## src/rtl/demux_pkg.sv

```systemverilog
// Shared constants for the buffered 1-to-8 demultiplexer.
// Latency: n/a (declarations only).
// Backpressure: n/a (declarations only).
package demux_pkg;
  localparam int WIDTH_DEF = 32;
  localparam int SEL_W_DEF = 3;
  localparam int NCH       = 1 << SEL_W_DEF;
  localparam int OCC_W     = SEL_W_DEF + 1;
endpackage

```

## src/rtl/demux_slot.sv

```systemverilog
// One-entry holding register (valid + data) for a single demux channel.
// Latency: a load on edge N is visible on o_valid/o_data after edge N.
// Backpressure: load wins over drain, so drain+load in one cycle refills with no bubble.
module demux_slot
  import demux_pkg::*;
#(
  parameter int WIDTH = WIDTH_DEF
) (
  input  logic             clk,
  input  logic             rst_n,
  input  logic             i_load,
  input  logic             i_drain,
  input  logic [WIDTH-1:0] i_data,
  output logic             o_valid,
  output logic [WIDTH-1:0] o_data
);

  logic             r_valid;
  logic [WIDTH-1:0] r_data;

  // Capture a new word on load; otherwise empty the slot when the consumer takes it.
  always_ff @(posedge clk or negedge rst_n) begin
    if (!rst_n) begin
      r_valid <= 1'b0;
      r_data  <= '0;
    end else if (i_load) begin
      r_valid <= 1'b1;
      r_data  <= i_data;
    end else if (i_drain) begin
      r_valid <= 1'b0;
    end
  end

  assign o_valid = r_valid;
  assign o_data  = r_data;

endmodule

```

## src/rtl/demux1_8_32_buf.sv

```systemverilog
// Buffered 1-to-8 demux: one producer word routed by in_sel into per-channel holding registers.
// Latency: accepted word visible on out_valid/out_data one edge later; occupancy tracks the same edge.
// Backpressure: in_ready drops only when the target channel is full and its consumer is stalled.
// Optional: DEMUX_BCAST_EN adds in_bcast, loading all channels at once when all can accept.
module demux1_8_32_buf
  import demux_pkg::*;
#(
  parameter int WIDTH = WIDTH_DEF,
  parameter int SEL_W = SEL_W_DEF
) (
  input  logic                          clk,
  input  logic                          rst_n,
  input  logic                          in_valid,
  output logic                          in_ready,
  input  logic [SEL_W-1:0]              in_sel,
  input  logic [WIDTH-1:0]              in_data,
`ifdef DEMUX_BCAST_EN
  input  logic                          in_bcast,
`endif
  output logic [(1<<SEL_W)-1:0]         out_valid,
  input  logic [(1<<SEL_W)-1:0]         out_ready,
  output logic [(1<<SEL_W)*WIDTH-1:0]   out_data,
  output logic [SEL_W:0]                occupancy
);

  localparam int NCH_L = 1 << SEL_W;
  localparam int OCC_L = SEL_W + 1;

  logic [NCH_L-1:0] w_valid;
  logic [NCH_L-1:0] w_load;
  logic [NCH_L-1:0] w_drain;
  logic [NCH_L-1:0] w_valid_nxt;
  logic             w_sel_free;
  logic             w_bcast;
  logic             w_acc;
  logic [OCC_L-1:0] w_occ_nxt;
  logic [OCC_L-1:0] r_occ;
`ifdef DEMUX_BCAST_EN
  logic             w_all_free;
`endif

  // Producer handshake: target channel can take a word if empty or draining this cycle.
  always_comb begin
    w_sel_free = !w_valid[in_sel] | out_ready[in_sel];
    w_bcast    = 1'b0;
`ifdef DEMUX_BCAST_EN
    w_bcast    = in_valid & in_bcast;
    w_all_free = &(~w_valid | out_ready);
    in_ready   = w_bcast ? w_all_free : w_sel_free;
`else
    in_ready   = w_sel_free;
`endif
  end

  assign w_acc   = in_valid & in_ready;
  assign w_drain = w_valid & out_ready;

  genvar g;
  generate
    for (g = 0; g < NCH_L; g++) begin : g_slot
      assign w_load[g]      = w_acc & (w_bcast | (in_sel == SEL_W'(g)));
      assign w_valid_nxt[g] = w_load[g] | (w_valid[g] & ~out_ready[g]);

      demux_slot #(.WIDTH(WIDTH)) u_slot (
        .clk     (clk),
        .rst_n   (rst_n),
        .i_load  (w_load[g]),
        .i_drain (w_drain[g]),
        .i_data  (in_data),
        .o_valid (w_valid[g]),
        .o_data  (out_data[g*WIDTH +: WIDTH])
      );
    end
  endgenerate

  // Popcount of the post-edge valid vector so occupancy moves on the same edge as the slots.
  always_comb begin
    w_occ_nxt = '0;
    for (int k = 0; k < NCH_L; k++) begin
      w_occ_nxt = w_occ_nxt + OCC_L'(w_valid_nxt[k]);
    end
  end

  // Registered occupancy count.
  always_ff @(posedge clk or negedge rst_n) begin
    if (!rst_n) begin
      r_occ <= '0;
    end else begin
      r_occ <= w_occ_nxt;
    end
  end

  assign out_valid = w_valid;
  assign occupancy = r_occ;

endmodule
```

## config.mk

```make
export PLATFORM = ihp-sg13g2
export DESIGN_NAME = demux1_8_32_buf
export DESIGN_NICKNAME = d
export VERILOG_FILES = /design/src/rtl/demux_pkg.sv /design/src/rtl/demux_slot.sv /design/src/rtl/demux1_8_32_buf.sv
export SDC_FILE = /design/constraint.sdc
export NUM_CORES = 1
export LEC_CHECK = 0
export BUFFER_PORTS_ARGS = -buffer_cell sg13g2_buf_2
export CORE_MARGIN = 22
export CORE_UTILIZATION = 55
export CTS_CLUSTER_DIAMETER = 100
export DETAILED_ROUTE_END_ITERATION = 16
export GPL_TIMING_DRIVEN = 0
export PLACE_DENSITY = 0.86
export SETUP_SLACK_MARGIN = 0.15
export SLEW_MARGIN = 20
export SYNTH_ARGS = -nofsm -noshare
export SYNTH_HDL_FRONTEND = slang
export SYNTH_SLANG_ARGS = --single-unit
export TNS_END_PERCENT = 1
```

## constraint.sdc

```tcl
create_clock -name clk -period 3.92 [get_ports clk]
set_clock_uncertainty 0.1 [all_clocks]
set_input_delay 0.196 -clock clk [delete_from_list [all_inputs] [get_ports clk]]
set_output_delay 0.196 -clock clk [all_outputs]
set_load 0.005 [all_outputs]
```

==> results.py, run 1 <==
metrics = {
    "status": {
        "status": "completed",
    },
    "layout": {
        "final_core_util_pct": 70.5,
        "mostFrequentLayoutCell": "buf_2",
        "fillerInstances": 1377,
        "postLayoutCellArea_um2": 24500,
        "antenna_cells": 0,
        "syn_to_final_growth_pct": 26.3,
        "mostFrequentLayoutCells": "buf_2, dfrbpq_1, mux2_1",
        "drive_gt1_share_pct": 30.7,
        "multiInputGateArea_um2": 5650,
        "register_area_um2": 13100,
        "nNetsFinal": 1147,
    },
    "global_routing": {
        "metal4_usage_pct": 0.154,
        "grt_max_degree": 9,
        "gr-total-overflow": 0,
        "top_usage_layer": "Metal2",
        "metal3_usage_pct": 17.6,
        "grt_pass1_vias": 7498,
        "gr-usage-all-layers_pct": 11.0,
        "grt_pass1_wl_mm": 65.3,
        "grt_antenna_before_repair": 0,
        "use_metal2_pct": 27.4,
    },
    "worst_setup_path": {
        "crit_type": "flip-flop to flip-flop",
        "crit_arrival_ps": 2000,
        "path_buf_inv": 2,
        "cp-start-kind": "flip-flop",
        "crit_path_max_incr_delay_ps": 500,
        "end_kind": "flip-flop",
        "cp_cell_sequence": "nor2b_1 -> nor3_1 -> buf_1 -> buf_1 -> mux2_1",
        "path_common_cell": "buf_1",
        "worst-path-max-fanout": 8,
        "slowest_stage": "nor3_1",
        "rrSetupSlack_ps": 2000,
        "cp.required_ps": 4000,
        "crit_family": "simple AND/OR/NAND/NOR gates",
    },
    "floorplan": {
        "die_area_um2": 53700,
        "rows": 49,
        "start_util_pct": 55.8,
        "n_tap_cell": 0,
        "die_w_um": 232,
        "core_um2": 34800,
        "fp.dieH_um": 232,
        "ioPinCount": 315,
    },
    "power_and_ir_drop": {
        "power.share.switching_pct": 17.8,
        "p_leak_nw": 868,
        "netSwitchingPower_mw": 1.45,
        "seqPwrFrac_pct": 57.2,
        "power.share.clock_pct": 30.0,
        "p_comb_share_pct": 12.8,
        "p_int_mw": 6.69,
        "power_density_nw_per_um2": 332,
        "max-vdd-ir-drop_v": 0.00302,
    },
    "sta": {
        "slew-limit-headroom_pct": 76.7,
        "rsz0062_at_grt": "false",
        "worst_slew_pin_slew_ps": 585,
        "setup-tns-final_ps": 0,
        "fmax_mhz": 522,
        "maxSlewViolCount": 0,
        "min_period_over_period_pct": 48.9,
        "finalHoldViolations": 0,
        "finalSetupViolations": 0,
        "drv_fanout": 0,
        "period_needed_ps": 1920,
    },
    "drt": {
        "drc": 0,
        "ant_nets": 0,
        "drtIter0Drc": 316,
        "wl_per_cell_um": 41.5,
        "drtPass1Iterations": 4,
        "wirelength_mm": 45.9,
        "viasPerCell": 6.32,
        "num_vias": 6985,
    },
    "clock_tree": {
        "cts_sinks": 268,
        "cts_tree": "done",
        "path_clk_slew_ps": 30,
        "htreeDepth": 3,
        "cts_resized": 0,
        "cts_hold_buffers": 0,
        "clock_path_buffers": 3,
        "clock-root-buffer": "buf_8",
        "clock_latency_ps": 310,
        "cts_post_setup_buffers_inserted": 0,
        "cts_buffers": 43,
    },
    "placed_design": {
        "place.gp.congestion": 0.602,
        "io_buffers": 280,
        "dp_hpwl_mm": 35.9,
        "detailed_place.area_um2": 22500,
    },
    "synthesis": {
        "synth_flop_cell": "dfrbpq_1",
        "yosysWarnings": 1,
        "syn_area_um2": 19400,
        "syn_inst": 704,
        "yosysUniqueCellTypes": 29,
        "ys_seq_elements": 268,
        "synth.net_count": 750,
        "syn_area_per_cell_um2": 27.6,
        "synth_seq_area_share_pct": 67.7,
    },
    "flow_run": {
        "maxCapViolCount": 0,
    },
    "worst_hold_path": {
        "hold_path.class": "input port to flip-flop",
    },
}
[layout make-up]
type | instances | share of cell area, %
buffer | 75 | 2.39
clock buffer | 49 | 8.27
clock inverter | 1 | 0.0444
inverter | 6 | 0.156
multi-input combinational | 355 | 23.0
sequential | 268 | 53.6
timing repair buffer | 352 | 12.5
[final timing paths]
kind | from | endpoint | cells past startpoint
worst max-delay path | g_slot[3].u_slot.o_valid | g_slot[3].u_slot.o_data[28] | 5
worst min-delay path | out_ready[6] | g_slot[6].u_slot.o_valid | 3
worst max register to register | g_slot[3].u_slot.o_valid | g_slot[3].u_slot.o_data[28] | 5
worst min register to register | g_slot[1].u_slot.o_data[25] | g_slot[1].u_slot.o_data[25] | 1
max in group asynchronous | rst_n | g_slot[4].u_slot.o_valid | 5
min in group asynchronous | rst_n | g_slot[5].u_slot.o_data[0] | 2
[tightest hold or removal path: cells and delay by family]
kind | cells | cell delay, ps
AOI/OAI and AO/OA | 1 | 80
and+or+nand+nor | 1 | 90
buffers and inverters | 1 | 60
[per-stage QoR]
step	hold slack (ps)	std cells	setup WS [ps]	total power, mW
after floorplan	193	704	2340	5.01
final	62.5	1106	2000	8.14
after global placement	208	984	293	5.70
after CTS	41.7	1106	1990	8.16
after global routing	50.3	1106	1870	8.36
after detailed placement	209	1056	1870	5.72
[registers in the layout, indices dropped and copies added, names as in the netlist]
register and flops:
g_slot.u_slot.o_valid 8, occupancy 4, g_slot.u_slot.o_data 256
[power groups by stage]
| stage | Sequential [mW] | Clock (mW) | Combinational [mW] |
|---|---|---|---|
| floorplan | 4.64 | 0 | 0.377 |
| global placement | 4.70 | 0 | 1.00 |
| detailed placement | 4.67 | 0 | 1.05 |
| CTS | 4.66 | 2.45 | 1.05 |
| global route | 4.70 | 2.54 | 1.12 |
| finish | 4.66 | 2.44 | 1.04 |
[logic make-up after synthesis]
logic type                Yosys count  share of synthesized area [%]
AOI/OAI and AO/OA                  21                           1.08
buffers and inverters              81                           3.22
and+or+nand+nor                    69                           3.16
xor gates and xnor gates            7                          0.524
DFF                               268                           67.7
muxes                             258                           24.3
[synthesized netlist by cell type (3+ instances only)]
cell	instances	share of area, %
a21oi_1	5	0.23
a221oi_1	3	0.22
buf_1	72	2.7
dfrbpq_1	268	68
inv_1	5	0.14
mux2_1	256	24
nand2_1	9	0.34
nand2b_1	8	0.37
nand3_1	8	0.37
nor2_1	13	0.49
nor2b_1	10	0.47
nor3_1	8	0.37
o21ai_1	11	0.51
or2_1	3	0.14
xnor2_1	6	0.45
[per-layer routing]
metal | wire length (µm) | part of all wire (%) | up-vias
Metal2 | 24200 | 53 | 3381
Metal3 | 20700 | 45 | 152
Metal4 | 1020 | 2.2 | 0
Metal1 | - | - | 3452
Metal5 | 0 | 0 | -
Power figures use the tool's default switching activity.
==> run 2, diff against run 1 <==
--- a/config.mk
+++ b/config.mk
@@ -7,11 +7,11 @@
 export LEC_CHECK = 0
 export BUFFER_PORTS_ARGS = -buffer_cell sg13g2_buf_2
 export CORE_MARGIN = 22
-export CORE_UTILIZATION = 55
+export CORE_UTILIZATION = 47
 export CTS_CLUSTER_DIAMETER = 100
 export DETAILED_ROUTE_END_ITERATION = 16
 export GPL_TIMING_DRIVEN = 0
-export PLACE_DENSITY = 0.86
+export PLACE_DENSITY = 0.78
 export SETUP_SLACK_MARGIN = 0.15
 export SLEW_MARGIN = 20
 export SYNTH_ARGS = -nofsm -noshare
==> constraint.sdc (replaced) <==
create_clock -name clk -period 1.61 [get_ports clk]
set_clock_uncertainty 0.1 [all_clocks]
set_input_delay 0.0805 -clock clk [delete_from_list [all_inputs] [get_ports clk]]
set_output_delay 0.0805 -clock clk [all_outputs]
set_load 0.005 [all_outputs]
==> run 2 against run 1 <==
Net effect:
- setup slack worse by 2000 ps
- combinational power up 150%
- critical path type unchanged
- register-to-register slack worse by 2000 ps
- largest cell class unchanged
- first-iteration DRC count up 8.9%
- non-clock buffer count up 48
- die area up 14%
- final cell count up 4.3%
- wire length up 3.7%
- highest routed layer is now Metal5
- core utilization down 8.1 points
- critical path depth up 5
- sequential cell count unchanged
==> results.py, run 2 (same netlist as run 1, synthesis figures left out) <==
metrics = {
    "sta": {
        "finalHoldViolations": 0,
        "period_needed_ps": 1590,
        "rsz0062_at_grt": "true",
        "fmax_mhz": 630,
        "finalSetupViolations": 0,
        "drv_fanout": 0,
        "worst_slew_pin_slew_ps": 321,
        "slew-limit-headroom_pct": 87.2,
        "maxSlewViolCount": 0,
        "setup-tns-final_ps": 0,
        "min_period_over_period_pct": 98.6,
    },
    "clock_tree": {
        "clock_latency_ps": 310,
        "cts_sinks": 268,
        "htreeDepth": 3,
        "cts_tree": "done",
        "path_clk_slew_ps": 30,
        "cts_buffers": 43,
        "clock-root-buffer": "buf_8",
        "clock_path_buffers": 3,
    },
    "floorplan": {
        "fp.dieH_um": 247,
        "n_tap_cell": 0,
        "rows": 53,
        "die_area_um2": 61100,
        "core_um2": 40700,
        "start_util_pct": 47.7,
        "ioPinCount": 315,
        "die_w_um": 247,
    },
    "worst_setup_path": {
        "cp.required_ps": 1690,
        "cp-start-kind": "flip-flop",
        "crit_type": "flip-flop to flip-flop",
        "crit_arrival_ps": 1670,
        "end_kind": "flip-flop",
        "worst-path-max-fanout": 6,
    },
    "worst_hold_path": {
        "hold_path.class": "input port to flip-flop",
    },
    "layout": {
        "multiInputGateArea_um2": 5680,
        "mostFrequentLayoutCells": "buf_2, dfrbpq_1, mux2_1",
        "mostFrequentLayoutCell": "buf_2",
        "syn_to_final_growth_pct": 30.9,
        "antenna_cells": 0,
        "drive_gt1_share_pct": 33.4,
        "largest_reg_flops": 256,
        "nNetsFinal": 1195,
        "register_area_um2": 13100,
        "final_core_util_pct": 62.4,
        "postLayoutCellArea_um2": 25400,
        "fillerInstances": 1800,
    },
    "drt": {
        "wl_per_cell_um": 41.2,
        "num_vias": 7123,
        "viasPerCell": 6.17,
        "drc": 0,
        "drtPass1Iterations": 4,
        "ant_nets": 0,
        "wirelength_mm": 47.6,
        "drtIter0Drc": 344,
    },
    "placed_design": {
        "dp_hpwl_mm": 36.7,
        "place.gp.congestion": 0.596,
        "detailed_place.area_um2": 22500,
        "io_buffers": 280,
    },
    "power_and_ir_drop": {
        "power_mw": 19.9,
        "p_leak_nw": 1200,
        "max-vdd-ir-drop_v": 0.0104,
        "power_density_nw_per_um2": 785,
    },
    "global_routing": {
        "gr-usage-all-layers_pct": 10.1,
        "gr-total-overflow": 0,
        "grt_pass1_vias": 7837,
        "grt_antenna_before_repair": 0,
        "grt_pass1_wl_mm": 68.0,
        "grt_max_degree": 9,
    },
    "status": {
        "status": "completed",
    },
    "flow_run": {
        "maxCapViolCount": 0,
    },
}
-- run 2: changes by cell type in the layout (fill, tap and decap cells not counted), sizes merged --
cell and change:
dlygate4sd3 +36, buf +12
-- run 2: layout make-up --
| class | instances | share of cell area [%] |
|---|---|---|
| inverter | 6 | 0.150 |
| buffer | 75 | 2.52 |
| multi-input combinational | 355 | 22.4 |
| clock inverter | 1 | 0.0429 |
| timing repair buffer | 400 | 15.2 |
| clock buffer | 49 | 7.98 |
| sequential | 268 | 51.7 |
-- run 2: path summary, 6_finish.rpt --
| check | from | to | slack (ps) | depth (start not counted) |
|---|---|---|---|---|
| setup / recovery | g_slot[3].u_slot.o_valid | occupancy[1] | 20 | 10 |
| setup reg to reg | g_slot[3].u_slot.o_valid | occupancy[1] | 20 | 10 |
| min in group asynchronous | rst_n | g_slot[7].u_slot.o_data[1] | 230 | 3 |
| max in group asynchronous | rst_n | g_slot[1].u_slot.o_data[27] | 430 | 5 |
| hold / removal | in_sel[2] | g_slot[7].u_slot.o_valid | 50 | 4 |
| hold reg to reg | g_slot[5].u_slot.o_data[3] | g_slot[5].u_slot.o_data[3] | 210 | 1 |
-- run 2: where the power goes --
group	internal [mW]	switching (mW)	total, mW
Sequential	10.8	0.536	11.3
Clock	4.01	1.99	6.00
Combinational	1.53	1.06	2.59
-- run 2: layer usage --
layer	vias to the layer above	wire length [µm]	GRT usage, %	share of wire (%)
Metal1	3546	-	-	-
Metal2	3452	24700	24.4	52
Metal3	121	21800	16.6	46
Metal4	4	1020	0.280	2.1
Metal5	-	35	0	0.074
-- run 2: worst max-delay path, stage by stage, from the launching register on --
cell and delay (ps):
dfrbpq_2 180, nor2b_2 110, nor2_2 110, inv_4 40, a221oi_1 170, xnor2_1 130
xnor2_1 200, buf_1 120, nand3b_1 120, nand4_1 90, xnor2_1 100
-- run 2: what timing repair did --
item	4_1_cts	5_1_grt
cloned	0	0
hold buffers	36	0
setup buffers	4	7
resized for setup	16	48
endpoints found under the setup margin	187	196
pin swaps	5	13
hold endpoints to repair	245	0
-- run 2: stage by stage --
step / hold slack (ps) / setup WS, ps / instances
global placement: 205 / -2030 / 984
global route: 53.1 / -74.8 / 1154
floorplan: 77.5 / 151 / 704
detailed placement: 203 / -391 / 1057
finish: 48.7 / 21.8 / 1154
CTS: 25.0 / 37.4 / 1147
